## src/rtl/fft_mem_sequencer_if.sv

```systemverilog
// Control and RAM-side bus of the in-place radix-2 DIT FFT address sequencer.
// The master side is the FFT top-level control plus RAM/butterfly datapath,
// the slave side is the sequencer itself.
interface fft_mem_sequencer_if #(
  parameter int N_POINTS = 32
);
  localparam int ADDR_SIZE = $clog2(N_POINTS);
  localparam int STAGE_W   = $clog2(ADDR_SIZE) + 1;

  logic                 i_start;
  logic                 o_busy;
  logic                 o_done;
  logic [STAGE_W-1:0]   o_stage;
  logic                 o_read_en_A;
  logic                 o_read_en_B;
  logic [ADDR_SIZE-1:0] o_read_addr_A;
  logic [ADDR_SIZE-1:0] o_read_addr_B;
  logic [ADDR_SIZE-2:0] o_tw_addr;
  logic                 o_write_en_A;
  logic                 o_write_en_B;
  logic [ADDR_SIZE-1:0] o_write_addr_A;
  logic [ADDR_SIZE-1:0] o_write_addr_B;

  modport master (
    output i_start,
    input  o_busy, o_done, o_stage,
    input  o_read_en_A, o_read_en_B, o_read_addr_A, o_read_addr_B, o_tw_addr,
    input  o_write_en_A, o_write_en_B, o_write_addr_A, o_write_addr_B
  );

  modport slave (
    input  i_start,
    output o_busy, o_done, o_stage,
    output o_read_en_A, o_read_en_B, o_read_addr_A, o_read_addr_B, o_tw_addr,
    output o_write_en_A, o_write_en_B, o_write_addr_A, o_write_addr_B
  );
endinterface

```

## src/rtl/fft_mem_sequencer.sv

```systemverilog
// In-place radix-2 DIT FFT address sequencer. Walks log2(N) stages issuing one
// butterfly per cycle, replays each butterfly's addresses as a write after the
// butterfly latency, and drains the pipe between stages so a stage never reads
// a location the previous stage has yet to write back.
module fft_mem_sequencer #(
  parameter int N_POINTS   = 32,
  parameter int ADDR_SIZE  = $clog2(N_POINTS),
  parameter int BF_LATENCY = 2
) (
  input logic            i_CLK,
  input logic            i_RST,
  fft_mem_sequencer_if.slave bus
);
  localparam int STAGE_W = $clog2(ADDR_SIZE) + 1;
  localparam int BFLY_W  = ADDR_SIZE - 1;
  localparam int DRAIN_W = (BF_LATENCY > 1) ? $clog2(BF_LATENCY) : 1;

  localparam logic [BFLY_W-1:0]  LAST_BFLY  = BFLY_W'(N_POINTS / 2 - 1);
  localparam logic [STAGE_W-1:0] LAST_STAGE = STAGE_W'(ADDR_SIZE - 1);
  localparam logic [DRAIN_W-1:0] LAST_DRAIN = DRAIN_W'(BF_LATENCY - 1);

  typedef enum logic [1:0] {IDLE, READ, DRAIN, DONE} state_t;

  state_t               state_q, state_d;
  logic [STAGE_W-1:0]   stage_q, stage_d;
  logic [BFLY_W-1:0]    bfly_q, bfly_d;
  logic [DRAIN_W-1:0]   drain_q, drain_d;

  logic                 rdEn_q;
  logic [ADDR_SIZE-1:0] addrA_q, addrA_d;
  logic [ADDR_SIZE-1:0] addrB_q, addrB_d;
  logic [BFLY_W-1:0]    tw_q, tw_d;
  logic                 busy_q;
  logic                 done_q;

  logic [ADDR_SIZE-1:0] bExt, spanMask, lowBits;

  logic [BF_LATENCY-1:0]                wrValid_q;
  logic [BF_LATENCY-1:0][ADDR_SIZE-1:0] wrA_q;
  logic [BF_LATENCY-1:0][ADDR_SIZE-1:0] wrB_q;

  // Next state of the stage walk, plus the addresses of the butterfly issued next cycle
  always_comb begin
    state_d  = state_q;
    stage_d  = stage_q;
    bfly_d   = bfly_q;
    drain_d  = drain_q;
    case (state_q)
      IDLE: begin
        if (bus.i_start) begin
          state_d = READ;
          stage_d = '0;
          bfly_d  = '0;
        end
      end
      READ: begin
        if (bfly_q == LAST_BFLY) begin
          state_d = DRAIN;
          bfly_d  = '0;
          drain_d = '0;
        end else begin
          bfly_d = bfly_q + BFLY_W'(1);
        end
      end
      DRAIN: begin
        if (drain_q == LAST_DRAIN) begin
          if (stage_q == LAST_STAGE) begin
            state_d = DONE;
          end else begin
            state_d = READ;
            stage_d = stage_q + STAGE_W'(1);
          end
        end else begin
          drain_d = drain_q + DRAIN_W'(1);
        end
      end
      DONE: state_d = IDLE;
      default: state_d = IDLE;
    endcase

    bExt     = ADDR_SIZE'(bfly_d);
    spanMask = (ADDR_SIZE'(1) << stage_d) - ADDR_SIZE'(1);
    lowBits  = bExt & spanMask;
    addrA_d  = '0;
    addrB_d  = '0;
    tw_d     = '0;
    if (state_d == READ) begin
      addrA_d = ((bExt >> stage_d) << (stage_d + STAGE_W'(1))) | lowBits;
      addrB_d = addrA_d + (ADDR_SIZE'(1) << stage_d);
      tw_d    = BFLY_W'(lowBits << (LAST_STAGE - stage_d));
    end
  end

  // State, registered read-side outputs and the write-back delay line
  always_ff @(posedge i_CLK) begin
    if (i_RST) begin
      state_q   <= IDLE;
      stage_q   <= '0;
      bfly_q    <= '0;
      drain_q   <= '0;
      rdEn_q    <= 1'b0;
      addrA_q   <= '0;
      addrB_q   <= '0;
      tw_q      <= '0;
      busy_q    <= 1'b0;
      done_q    <= 1'b0;
      wrValid_q <= '0;
      wrA_q     <= '0;
      wrB_q     <= '0;
    end else begin
      state_q   <= state_d;
      stage_q   <= stage_d;
      bfly_q    <= bfly_d;
      drain_q   <= drain_d;
      rdEn_q    <= (state_d == READ);
      addrA_q   <= addrA_d;
      addrB_q   <= addrB_d;
      tw_q      <= tw_d;
      busy_q    <= (state_d != IDLE);
      done_q    <= (state_d == DONE);
      wrValid_q[0] <= rdEn_q;
      wrA_q[0]     <= addrA_q;
      wrB_q[0]     <= addrB_q;
      for (int i = 1; i < BF_LATENCY; i++) begin
        wrValid_q[i] <= wrValid_q[i-1];
        wrA_q[i]     <= wrA_q[i-1];
        wrB_q[i]     <= wrB_q[i-1];
      end
    end
  end

  assign bus.o_busy         = busy_q;
  assign bus.o_done         = done_q;
  assign bus.o_stage        = stage_q;
  assign bus.o_read_en_A    = rdEn_q;
  assign bus.o_read_en_B    = rdEn_q;
  assign bus.o_read_addr_A  = addrA_q;
  assign bus.o_read_addr_B  = addrB_q;
  assign bus.o_tw_addr      = tw_q;
  assign bus.o_write_en_A   = wrValid_q[BF_LATENCY-1];
  assign bus.o_write_en_B   = wrValid_q[BF_LATENCY-1];
  assign bus.o_write_addr_A = wrA_q[BF_LATENCY-1];
  assign bus.o_write_addr_B = wrB_q[BF_LATENCY-1];
endmodule
```

## src/flat_wrapper.sv

```systemverilog
// flat-port wrapper written by rule: the top's interface ports become plain ports
module fft_mem_sequencer_flat 
#(
  parameter int N_POINTS   = 32,
  parameter int ADDR_SIZE  = $clog2(N_POINTS),
  parameter int BF_LATENCY = 2
)
  (i_CLK, i_RST, bus_i_start, bus_o_busy, bus_o_done, bus_o_stage, bus_o_read_en_A, bus_o_read_en_B, bus_o_read_addr_A, bus_o_read_addr_B, bus_o_tw_addr, bus_o_write_en_A, bus_o_write_en_B, bus_o_write_addr_A, bus_o_write_addr_B);
  fft_mem_sequencer_if #(.N_POINTS(N_POINTS)) bus_i ();
  input logic i_CLK;
  input logic i_RST;
  input wire logic [$bits(bus_i.i_start)-1:0] bus_i_start;
  output wire logic [$bits(bus_i.o_busy)-1:0] bus_o_busy;
  output wire logic [$bits(bus_i.o_done)-1:0] bus_o_done;
  output wire logic [$bits(bus_i.o_stage)-1:0] bus_o_stage;
  output wire logic [$bits(bus_i.o_read_en_A)-1:0] bus_o_read_en_A;
  output wire logic [$bits(bus_i.o_read_en_B)-1:0] bus_o_read_en_B;
  output wire logic [$bits(bus_i.o_read_addr_A)-1:0] bus_o_read_addr_A;
  output wire logic [$bits(bus_i.o_read_addr_B)-1:0] bus_o_read_addr_B;
  output wire logic [$bits(bus_i.o_tw_addr)-1:0] bus_o_tw_addr;
  output wire logic [$bits(bus_i.o_write_en_A)-1:0] bus_o_write_en_A;
  output wire logic [$bits(bus_i.o_write_en_B)-1:0] bus_o_write_en_B;
  output wire logic [$bits(bus_i.o_write_addr_A)-1:0] bus_o_write_addr_A;
  output wire logic [$bits(bus_i.o_write_addr_B)-1:0] bus_o_write_addr_B;
  assign bus_i.i_start = bus_i_start;
  assign bus_o_busy = bus_i.o_busy;
  assign bus_o_done = bus_i.o_done;
  assign bus_o_stage = bus_i.o_stage;
  assign bus_o_read_en_A = bus_i.o_read_en_A;
  assign bus_o_read_en_B = bus_i.o_read_en_B;
  assign bus_o_read_addr_A = bus_i.o_read_addr_A;
  assign bus_o_read_addr_B = bus_i.o_read_addr_B;
  assign bus_o_tw_addr = bus_i.o_tw_addr;
  assign bus_o_write_en_A = bus_i.o_write_en_A;
  assign bus_o_write_en_B = bus_i.o_write_en_B;
  assign bus_o_write_addr_A = bus_i.o_write_addr_A;
  assign bus_o_write_addr_B = bus_i.o_write_addr_B;
  fft_mem_sequencer #(.N_POINTS(N_POINTS), .ADDR_SIZE(ADDR_SIZE), .BF_LATENCY(BF_LATENCY)) u_core (.i_CLK(i_CLK), .i_RST(i_RST), .bus(bus_i));
endmodule
```

## config.mk

```make
export PLATFORM = ihp-sg13g2
export DESIGN_NAME = fft_mem_sequencer_flat
export DESIGN_NICKNAME = d
export VERILOG_FILES = /design/src/rtl/fft_mem_sequencer_if.sv /design/src/rtl/fft_mem_sequencer.sv /design/src/flat_wrapper.sv
export SDC_FILE = /design/constraint.sdc
export NUM_CORES = 1
export LEC_CHECK = 0
export BUFFER_PORTS_ARGS = -buffer_cell sg13g2_buf_2
export CAP_MARGIN = 20
export CORE_MARGIN = 20
export CORE_UTILIZATION = 30
export DETAILED_ROUTE_END_ITERATION = 16
export GPL_ROUTABILITY_DRIVEN = 0
export PLACE_DENSITY = 0.44
export RECOVER_POWER = 50
export SETUP_SLACK_MARGIN = 0.3
export SYNTH_ARGS = -nofsm -noshare
export SYNTH_HDL_FRONTEND = slang
export SYNTH_SLANG_ARGS = --single-unit
```

## constraint.sdc

```tcl
create_clock -name i_CLK -period 1.6 [get_ports i_CLK]
set_input_delay 0.48 -clock i_CLK [delete_from_list [all_inputs] [get_ports i_CLK]]
set_output_delay 0.48 -clock i_CLK [all_outputs]
set_load 0.01 [all_outputs]
```

# Word-level counts from Yosys, hierarchy flattened
# Cells that the tools add are included.
# word_totals
reg_bits,50
rom_bits,0
word_cells,57
latchBits,0
memories,0
inputBits,3
out_inout_bits,34
ramBits,0
# op_classes
add_sub_neg,7
n_reduce_logical,5
n_bitwise,3
div_mod_pow,0
multipliers,0
n_shift,4
n_mux,15
n_eq_ne,8
magnitude_cmp,0
# ops
cell,n
4-bit 2-to-1 mux,5
4-bit case mux with 2 select lines,2
4-bit by 1-bit adder with 4-bit output (second input constant),3
2-bit 2-to-1 mux,4
2-bit case mux with 4 select lines,1
2-bit equality test (second input constant),3
5-bit adder,1
4-bit by 5-bit bitwise AND with 5-bit output,1
5-bit OR,1
1-bit by 4-bit << shifter with 5-bit output (first input constant),1
5-bit by 4-bit << shifter with 4-bit output,1
5-bit by 4-bit << shifter with 5-bit output,1
4-bit by 4-bit right shift with 5-bit output,1
5-bit by 2-bit subtractor with 5-bit output (second input constant),1
2-bit by 1-bit equality test with 1-bit output (second input constant),2
4-bit by 3-bit equality test with 1-bit output (second input constant),1
4-bit equality test (second input constant),1
2-bit nonzero test,2
3-bit by 4-bit subtractor with 4-bit output (first input constant),1
2-bit zero test,1
1-bit 2-to-1 mux,2
2-bit by 1-bit != test with 1-bit output (second input constant),1
1-bit case mux with 2 select lines,1
2-bit AND reduction,1
other kinds (3),3

# Depth between registers and ports, before layout
# Gate-level depths: netlist of the first run.
# logic_depth
ltp_word,9
depth_mapped,8
mapped_depth_nobuf,6

# Worst setup path after synthesis of the first run
# No wires, ideal clock.
# synth_timing
kind,input to register
start,in i_RST
end,reg u_core.tw_q[2] (netlist: u_core.bus.o_tw_addr[2])
setup_time_ns,0.123
setup_slack_ns,0.245
t_required_ns,1.477
arrival_ns,1.232
cell_stages,8
n_path_buf,2
path_cell_list,buf_1 nor2_1 and2_1 a221oi_1 buf_4 nand2b_2 nand2b_1 o21ai_1
# synth_between
elab_chain_len,1
# synth_rtl
element,line,source
start: declaration,flat_wrapper.sv:11,input logic i_RST;
2-bit OR reduction (no line),--,
end signal: assignment,fft_mem_sequencer.sv:118,tw_q <= tw_d;
end: declaration,fft_mem_sequencer.sv:32,"logic [BFLY_W-1:0] tw_q, tw_d;"
# No other way between the ends.
# A chain may end at the register's enable or synchronous reset.

# Worst setup path after layout of the first run
# layout_timing
start,reg u_core.state_q[0]
end,reg u_core.tw_q[3] (netlist: u_core.bus.o_tw_addr[3])
# layout_between
elab_chain_len,6
elab_cells_between_ends,18
classes_between,add/sub: 2; eq/ne: 4; shift: 2; mux: 6; bitwise: 2; reduce/logical: 2
# layout_rtl
element,line,source
start: declaration,fft_mem_sequencer.sv:24,"state_t state_q, state_d;"
start signal: assignment,fft_mem_sequencer.sv:111,state_q <= state_d;
2-bit equality test / 2-bit zero test (equally long branches),fft_mem_sequencer.sv:48,case (state_q)
4-bit case mux with 2 select lines,fft_mem_sequencer.sv:48,
1-bit by 4-bit << shifter with 5-bit output,fft_mem_sequencer.sv:82,spanMask = (ADDR_SIZE'(1) << stage_d) - ADDR_SIZE'(1);
5-bit by 2-bit subtractor with 5-bit output,fft_mem_sequencer.sv:82,
4-bit by 5-bit bitwise AND with 5-bit output,fft_mem_sequencer.sv:83,lowBits = bExt & spanMask;
5-bit by 4-bit << shifter with 4-bit output,fft_mem_sequencer.sv:90,tw_d = BFLY_W'(lowBits << (LAST_STAGE - stage_d));
# Parallel ways exist; a longest one is shown, timed or not.

==> results.json, run 1 <==
{
  "hold_class": "flip-flop to flip-flop",
  "seqPwrFrac_pct": 74.0,
  "worstPathRequired_ns": 1.71,
  "area_growth_pct": 22.2,
  "synth-xor-area-share_pct": 0,
  "drt_pass1_iterations": 4,
  "root_buffer": "buf_4",
  "diodes": 0,
  "drt_iter0_markers": 79,
  "maxCapViolations": 0,
  "metal2_length_um": 4340,
  "synth_comb_area_leader": "simple AND/OR/NAND/NOR gates",
  "post_drt_wl_per_cell_um": 21.2,
  "totalPowerFinal_mw": 2.33,
  "p_int_mw": 1.98,
  "syn_inst": 239,
  "cts_buffers": 9,
  "swShare_pct": 15.1,
  "synth-seq-cells": 50,
  "core_mm2": 0.0135,
  "mostFrequentLayoutCell": "buf_1",
  "final_cells": 361,
  "syn-cell-area_mm2": 0.00428,
  "p_sw_mw": 0.351,
  "drc_errors": 0,
  "hold_viol": 0,
  "placed_cells_incl_taps": 321,
  "placementRows": 30,
  "multi_input_area_mm2": 0.00156,
  "rsz0062_at_grt": "yes",
  "ys_warn_count": 1,
  "setup_viol": 0,
  "clock_path_buffers": 2,
  "pwr-share-clk_pct": 21.2,
  "nNetsFinal": 360,
  "drv_fanout": 0,
  "antenna_found_initial": 0,
  "synthMuxAreaShare_pct": 3.39,
  "wl_metal4_um": 141,
  "finalCritPeriodShare_pct": 83.7,
  "wirelength_um": 7650,
  "cts_tree": "done",
  "ant_nets": 0,
  "fin_tns_setup_ns": 0,
  "fin_skew_ns": 0.00895,
  "fmax_ghz": 0.747,
  "synth_compound_area_share_pct": 10.7,
  "final_cell_mix": "buf_1 (64), tiehi (50), dfrbpq_1 (47), nor2_1 (26), nor2b_1 (25)",
  "route.metal3.wl_um": 3180,
  "die_h_um": 159,
  "track_usage_pct": 4.14,
  "grt_pass1_vias": 1828,
  "start_util_pct": 31.7,
  "critical_path_class": "flip-flop to flip-flop",
  "leakage_nw": 528,
  "endpoint_kind": "flip-flop",
  "dp_hpwl_um": 5740,
  "ctsHoldBuffers": 0,
  "portBuffers": 36,
  "clk_latency_ns": 0.23,
  "clk_pin_slew_ns": 0.05,
  "critical_path.max_fanout": 7,
  "post_drt_via_cell_ratio": 5.11,
  "io_pins": 37,
  "grt_pass1_wl_um": 11800,
  "yosysSeqAreaShare_pct": 57.2,
  "dieWidth_um": 159,
  "synth_simple_gate_area_share_pct": 21.9,
  "die-area_mm2": 0.0254,
  "status": "complete, no violations",
  "fill_cells": 901,
  "vdd.ir_drop.worst_v": 0.00685,
  "grt_overflow_total": 0,
  "tightest_slew_ns": 0.287,
  "tap_cells": 0,
  "seq_area_mm2": 0.00245,
  "routed.top_layer": "Metal4",
  "grt_max_degree": 9,
  "power_density_mw_per_mm2": 445,
  "yosys.cell_types.count": 31,
  "cp-start-kind": "flip-flop",
  "num_vias": 1844,
  "relSlewSlack_pct": 88.6,
  "power_frac_comb_pct": 4.9,
  "post-route-min-period_ns": 1.34,
  "arrival_ns": 1.45,
  "cts.sink_count": 50,
  "slew_viol_final": 0,
  "drive_above_1_share_pct": 11.9,
  "syn_area_per_cell_um2": 17.9,
  "holdWs_ns": 0.259,
  "cts_max_level": 3
}
-- timing repair --
action                     4_1_cts  5_1_grt
resized for setup                9       11
pin swaps                        2       10
setup buffers                    3       22
setup endpoints to repair       13       13
-- Yosys cell counts, drive strengths merged --
cell	instances	area, um^2
dfrbpq	50	2450
nor2	26	189
nor2b	25	227
buf	23	240
a21oi	20	187
nand2	10	72.6
nor3	9	96.2
o21ai	9	81.6
inv	8	43.5
mux2	8	145
and2	7	63.5
nand2b	7	74.4
nand3	7	63.5
a21o	6	78.0
or2	6	56.2
a22oi	5	54.2
a221oi	4	58.1
nand4	3	32.7
and3	2	25.4
nand3b	1	12.7
nor4	1	10.9
or4	1	14.5
tiehi	1	7.26
-- worst max-delay path, stage by stage (launching register included) --
cell and delay [ns]:
dfrbpq_1 0.25, buf_1 0.19, inv_2 0.09, a21o_1 0.15
a21o_1 0.15, nor3_2 0.12, buf_2 0.12, nand3_1 0.08
a21oi_1 0.07
-- path summary, 6_finish.rpt --
path | slack (ns) | startpoint | to | cells after the start
hold / removal | 0.26 | u_core.wrB_q[2] | u_core.bus.o_write_addr_B[2] | 1
hold reg to reg | 0.26 | u_core.wrB_q[2] | u_core.bus.o_write_addr_B[2] | 1
setup reg to reg | 0.26 | u_core.state_q[0] | u_core.bus.o_tw_addr[3] | 8
setup / recovery | 0.26 | u_core.state_q[0] | u_core.bus.o_tw_addr[3] | 8
-- kinds of logic after synthesis --
logic type | after synthesis
mux | 8
buf+inv | 31
other cells | 1
compound gates | 44
flops | 50
simple gates | 105
-- layer usage --
metal / vias to the layer above / GRT usage (%)
Metal1: 1027 / -
Metal2: 783 / 10.6
Metal3: 34 / 6.44
Metal4: 0 / 0
Metal5: - / 0
-- sequential cells by signal, summed over array words and instances (netlist names) --
register,cells
u_core.bus.o_stage,4
u_core.bus.o_write_addr_A,5
u_core.drain_q,1
u_core.bus.o_read_addr_A,5
u_core.bus.o_write_addr_B,5
u_core.wrA_q,5
u_core.bus.o_read_en_A,1
u_core.wrB_q,5
u_core.bus.o_read_addr_B,5
u_core.bus.o_done,1
u_core.state_q,2
u_core.wrValid_q,2
u_core.bus.o_tw_addr,4
u_core.bus.o_busy,1
u_core.bfly_q,4
-- power by group through the flow --
stage | registers, mW | logic [mW] | clock network (mW)
2_1_floorplan | 1.75 | 0.0790 | 0
3_3_place_gp | 1.75 | 0.111 | 0
5_1_grt | 1.72 | 0.129 | 0.575
4_1_cts | 1.72 | 0.113 | 0.523
6_report | 1.72 | 0.113 | 0.492
3_5_place_dp | 1.75 | 0.111 | 0
-- final cells by class --
class / count / area share (%)
clock buffer: 9 / 2.50
clock inverter: 6 / 0.624
inverter: 8 / 0.867
multi-input combinational: 157 / 29.9
sequential: 50 / 46.9
tie: 50 / 6.93
timing repair buffer: 81 / 12.3
-- per-stage QoR --
step | cell area, um^2 | worst slack, ns | util, %
after floorplan | 4650 | 0.317 | -
after detailed placement | 4870 | 0.0194 | 36.1
after global routing | 5230 | 0.146 | 38.8
after global placement | 4870 | 0.00690 | 36.1
after CTS | 5090 | 0.275 | 37.7
final | 5230 | 0.261 | 38.8
(Power assumes the default switching activity.)
==> run 2: changes to the inputs <==
--- a/config.mk
+++ b/config.mk
@@ -5,6 +5,7 @@
 export SDC_FILE = /design/constraint.sdc
 export NUM_CORES = 1
 export LEC_CHECK = 0
+export ABC_AREA = 1
 export BUFFER_PORTS_ARGS = -buffer_cell sg13g2_buf_2
 export CAP_MARGIN = 20
 export CORE_MARGIN = 20
==> constraint.sdc (replaced) <==
create_clock -name i_CLK -period 1.35 [get_ports i_CLK]
set_input_delay 0.405 -clock i_CLK [delete_from_list [all_inputs] [get_ports i_CLK]]
set_output_delay 0.405 -clock i_CLK [all_outputs]
set_load 0.01 [all_outputs]
==> results.json, run 2 <==
{
  "setup_viol": 13,
  "place_area_mm2": 0.00545,
  "status": "finished, violations left",
  "power_density_mw_per_mm2": 458,
  "relSlewSlack_pct": 92.0,
  "num_vias": 2058,
  "arrival_ns": 1.58,
  "die-area_mm2": 0.0252,
  "die_h_um": 159,
  "portBuffers": 36,
  "drt_pass1_iterations": 4,
  "metal2_length_um": 4560,
  "cpMaxStageDelayCell": "dfrbpq_2",
  "fmax_ghz": 0.687,
  "final_area_mm2": 0.00609,
  "start_util_pct": 31.5,
  "finalCritPeriodShare_pct": 108,
  "reg2reg_slack_ns": -0.11,
  "diodes": 0,
  "cts_tree": "done",
  "core_mm2": 0.0134,
  "cp-start-kind": "flip-flop",
  "area_growth_pct": 43.7,
  "wirelength_um": 8080,
  "path_cells": "buf_2 > nor2_2 > nand2_2 > nand2_2 > nand2_2 > nand2_2 > buf_2 > nand3_1 > nand2_1 > nand3_1 > nand3_1 > nand3_1 > nand2_1 > nand2_1 > nand2_1",
  "synthTopCellsByArea": "dfrbpq_1 (58%), nand2_1 (6.9%), nor2_1 (5.8%), nor2b_1 (4.7%), nand3_1 (3.6%)",
  "cts.sink_count": 50,
  "crit_cells": 15,
  "yosysSeqAreaShare_pct": 57.8,
  "io_pins": 37,
  "mostFrequentLayoutCell": "buf_1",
  "tap_cells": 0,
  "hold_viol": 0,
  "drv_fanout": 0,
  "rsz0062_at_grt": "yes",
  "holdPathEnd": "u_core.bus.o_write_addr_B[2]",
  "synth-seq-cells": 50,
  "leakage_nw": 478,
  "post-route-min-period_ns": 1.46,
  "fill_cells": 878,
  "vdd.ir_drop.worst_v": 0.00615,
  "totalPowerFinal_mw": 2.79,
  "slew_viol_final": 0,
  "antenna_found_initial": 0,
  "synth.top_cell.area_share_pct": 57.8,
  "critical_path_class": "flip-flop to flip-flop",
  "worst_slack_ns": -0.105,
  "ant_nets": 0,
  "clk_latency_ns": 0.24,
  "post_drt_via_cell_ratio": 4.38,
  "clk_pin_slew_ns": 0.05,
  "drc_errors": 0,
  "post_drt_wl_per_cell_um": 17.2,
  "cts_buffers": 9,
  "grt_max_degree": 9,
  "yosys.cell_types.count": 25,
  "netlist_top_cells_count": "dfrbpq_1 (50), nand2_1 (40), nor2_1 (34)",
  "drt_iter0_markers": 47,
  "grt_pass1_wl_um": 13000,
  "syn-cell-area_mm2": 0.00424,
  "fin_skew_ns": 0.00800,
  "ys_warn_count": 1,
  "nNetsFinal": 469,
  "violations": "negative setup slack",
  "grt_overflow_total": 0,
  "wl_metal4_um": 39,
  "rr_endpoint": "u_core.bus.o_read_addr_B[3]",
  "tightest_slew_ns": 0.201,
  "utilization_pct": 45.3,
  "final_cell_mix": "buf_1 (116), tiehi (50), dfrbpq_1 (44), buf_2 (33)",
  "ctsHoldBuffers": 0,
  "min_from": "u_core.wrB_q[2]",
  "syn_inst": 269,
  "placementRows": 30,
  "slowest_delay_ns": 0.22,
  "drive_above_1_share_pct": 24.0,
  "r2r-start": "u_core.state_q[1]",
  "path_buf_inv": 2,
  "post-synth-top-count-cell": "dfrbpq_1",
  "maxCapViolations": 0,
  "root_buffer": "buf_4",
  "synth_ff_type": "dfrbpq_1",
  "dp_hpwl_um": 6060,
  "clock_path_buffers": 2,
  "critical_path.max_fanout": 5,
  "dieWidth_um": 159,
  "hold_class": "flip-flop to flip-flop",
  "worstPathRequired_ns": 1.47,
  "grt_pass1_vias": 2159,
  "endpoint_kind": "flip-flop",
  "track_usage_pct": 4.57,
  "syn_area_per_cell_um2": 15.7,
  "route.metal3.wl_um": 3480,
  "yosys.area.top_type": "dfrbpq_1",
  "cts_max_level": 3,
  "reg2reg_depth": 15,
  "crit_family": "simple AND/OR/NAND/NOR gates",
  "hold_depth": 1
}
## run 2: changes by cell type after synthesis, sizes merged, moves of 7 or more
cell / previous run / this run
mux2: 8 / 0
nand2: 10 / 50
nor2: 26 / 38
nor3: 9 / 2
inv: 8 / 31
nand3: 7 / 17
## run 2: timing repair
item                                    4_1_cts  5_1_grt
setup buffers                                30        3
hold endpoints to repair                      0        0
pin swaps                                    24       12
gates resized for setup                      37       26
endpoints found under the setup margin       20       29
## run 2: kinds of logic after synthesis
group                     synth area share, %
and+or+nand+nor                          28.1
DFF                                      57.8
buffers and inverters                    7.41
AOI/OAI and AO/OA                        6.12
xor gates and xnor gates                0.343
other                                   0.171
## run 2: routing by layer
metal	vias to the layer above	part of all wire (%)	track usage, %
Metal1	1217	-	-
Metal4	0	0.48	0
Metal3	14	43	7.28
Metal5	-	0	0
Metal2	827	56	11.5
## run 2: layout make-up
class / instances / area (um^2) / area share, %
Timing Repair Buffer: 154 / 1280 / 21.0
Inverter: 31 / 210 / 3.46
Sequential cell: 50 / 2460 / 40.4
Clock inverter: 6 / 32.7 / 0.537
Tie cell: 50 / 363 / 5.96
Multi-Input combinational cell: 170 / 1610 / 26.4
Clock buffer: 9 / 131 / 2.15
## run 2: how the worst max path moves through the flow
stage	start	endpoint	slack, ns
after floorplan	bus_i_start	u_core.bus.o_tw_addr[1]	-0.08
after global placement	bus_i_start	u_core.bus.o_read_addr_B[2]	-0.29
after detailed placement	bus_i_start	u_core.bus.o_read_addr_B[2]	-0.31
after CTS	u_core.state_q[1]	u_core.bus.o_tw_addr[3]	-0.1
after global routing	u_core.state_q[1]	u_core.bus.o_tw_addr[3]	-0.24
final	u_core.state_q[1]	u_core.bus.o_read_addr_B[3]	-0.11
## run 2: metrics by stage
step / TNS, ns / cells / hold WS [ns] / setup slack [ns]
floorplan: -0.534 / 318 / 0.246 / -0.0792
global placement: -3.38 / 422 / 0.248 / -0.289
detailed placement: -3.51 / 422 / 0.250 / -0.314
CTS: -0.950 / 467 / 0.264 / -0.0976
global route: -2.69 / 470 / 0.267 / -0.238
finish: -1.10 / 470 / 0.262 / -0.105
## run 2: power by group
| group | switching [mW] | internal [mW] |
|---|---|---|
| logic | 0.0905 | 0.0702 |
| clock network | 0.336 | 0.259 |
| registers | 0.00725 | 2.03 |
==> run 3: changes to the inputs <==
--- a/config.mk
+++ b/config.mk
@@ -15,6 +15,7 @@
 export PLACE_DENSITY = 0.44
 export RECOVER_POWER = 50
 export SETUP_SLACK_MARGIN = 0.3
+export SKIP_CTS_REPAIR_TIMING = 1
 export SYNTH_ARGS = -nofsm -noshare
 export SYNTH_HDL_FRONTEND = slang
 export SYNTH_SLANG_ARGS = --single-unit
==> results.json, run 3 (synthesis gave the netlist of run 2 again) <==
{
  "antenna_found_initial": 0,
  "slew_viol_final": 0,
  "drive_above_1_share_pct": 26.8,
  "wl_metal4_um": 85,
  "hold_viol": 0,
  "leakage_nw": 489,
  "start_util_pct": 31.5,
  "fin_skew_ns": 0.00836,
  "r2r-start": "u_core.state_q[1]",
  "root_buffer": "buf_4",
  "metal2_length_um": 4300,
  "fill_cells": 872,
  "utilization_pct": 44.2,
  "dieWidth_um": 159,
  "finalCritPeriodShare_pct": 107,
  "fin_tns_setup_ns": -0.743,
  "cts.sink_count": 50,
  "rsz0062_at_grt": "yes",
  "clock_path_buffers": 2,
  "placementRows": 30,
  "mostFrequentLayoutCell": "buf_1",
  "setup_viol": 12,
  "reg2reg_depth": 13,
  "cts_buffers": 9,
  "grt_overflow_total": 0,
  "ant_nets": 0,
  "route.metal3.wl_um": 3380,
  "tightest_slew_ns": 0.205,
  "reg2reg_slack_ns": -0.1,
  "drc_errors": 0,
  "rr_endpoint": "u_core.bus.o_tw_addr[2]",
  "maxCapViolations": 0,
  "drt_iter0_markers": 55,
  "worstPathRequired_ns": 1.47,
  "cts_tree": "done",
  "arrival_ns": 1.57,
  "clk_latency_ns": 0.24,
  "cp-start-kind": "flip-flop",
  "relSlewSlack_pct": 91.8,
  "fmax_ghz": 0.692,
  "cts_max_level": 3,
  "num_vias": 1980,
  "post_drt_wl_per_cell_um": 17.2,
  "grt_pass1_vias": 2033,
  "tap_cells": 0,
  "diodes": 0,
  "multi_input_area_mm2": 0.00158,
  "grt_max_degree": 9,
  "critical_path.max_fanout": 6,
  "totalPowerFinal_mw": 2.77,
  "wirelength_um": 7770,
  "drt_pass1_iterations": 4,
  "power_density_mw_per_mm2": 467,
  "area_growth_pct": 40.2,
  "final_cell_mix": "buf_1 (85), tiehi (50), buf_2 (47), dfrbpq_1 (44), nand2_1 (30)",
  "startpoint": "u_core.state_q[1]",
  "hold_depth": 1,
  "vdd.ir_drop.worst_v": 0.00548,
  "portBuffers": 36,
  "grt_pass1_wl_um": 12100,
  "clk_pin_slew_ns": 0.05,
  "post_drt_via_cell_ratio": 4.38,
  "track_usage_pct": 4.30,
  "core_mm2": 0.0134,
  "nNetsFinal": 451,
  "drv_fanout": 0,
  "seq_area_mm2": 0.00246,
  "io_pins": 37,
  "post-route-min-period_ns": 1.45,
  "status": "finished, violations left",
  "dp_hpwl_um": 6060,
  "die_h_um": 159,
  "worstSetupEndpoint": "u_core.bus.o_tw_addr[2]",
  "worst_slack_ns": -0.0960,
  "die-area_mm2": 0.0252,
  "violations": "negative setup slack",
  "min_from": "u_core.wrB_q[2]",
  "critical_path_class": "flip-flop to flip-flop",
  "endpoint_kind": "flip-flop",
  "holdWs_ns": 0.262,
  "hold_class": "flip-flop to flip-flop"
}
-- run 3: metal layers --
metal / GRT usage (%) / part of all wire, % / vias up
Metal5: 0 / 0 / -
Metal2: 10.4 / 55 / 775
Metal3: 7.16 / 44 / 22
Metal4: 0 / 1.1 / 0
Metal1: - / - / 1183
-- run 3: power by group --
part,switching (mW),internal [mW]
sequential,0.00766,2.03
combinational,0.0831,0.0590
clock,0.336,0.259
-- run 3: critical path, cell delays in order, from the launching register on --
cell      delay, ns
dfrbpq_2       0.23
inv_4          0.04
buf_1          0.07
a21oi_2        0.07
nor2_2         0.04
o21ai_1        0.17
buf_2          0.14
buf_8          0.08
nor2_1         0.04
o21ai_1        0.14
nand2b_1       0.11
nand2_1        0.05
a21oi_1        0.09
nor2_2         0.06
-- run 3: area by class of cell --
cell class	instances	area share, %
Clock buffer	9	2.20
Clock inverter	6	0.550
Inverter	31	3.57
Multi-Input combinational cell	170	26.6
Sequential cell	50	41.4
Tie cell	50	6.11
Timing Repair Buffer	136	19.5
-- run 3: worst min path at each step --
| stage | to | slack (ns) |
|---|---|---|
| 2_1_floorplan | u_core.bus.o_write_addr_A[0] | 0.25 |
| 3_3_place_gp | u_core.bus.o_write_addr_B[2] | 0.25 |
| 3_5_place_dp | u_core.bus.o_write_addr_A[0] | 0.25 |
| 4_1_cts | u_core.bus.o_write_addr_B[4] | 0.26 |
| 5_1_grt | u_core.bus.o_write_addr_B[3] | 0.27 |
| 6_report | u_core.bus.o_write_addr_B[2] | 0.26 |
-- run 3: through the flow --
| stage | area, um^2 | std cells | setup WS, ns |
|---|---|---|---|
| 2_1_floorplan | 4620 | 318 | -0.0792 |
| 3_5_place_dp | 5450 | 422 | -0.314 |
| 5_1_grt | 5940 | 452 | -0.214 |
| 3_3_place_gp | 5450 | 422 | -0.289 |
| 4_1_cts | 5620 | 437 | -0.205 |
| 6_report | 5940 | 452 | -0.0960 |
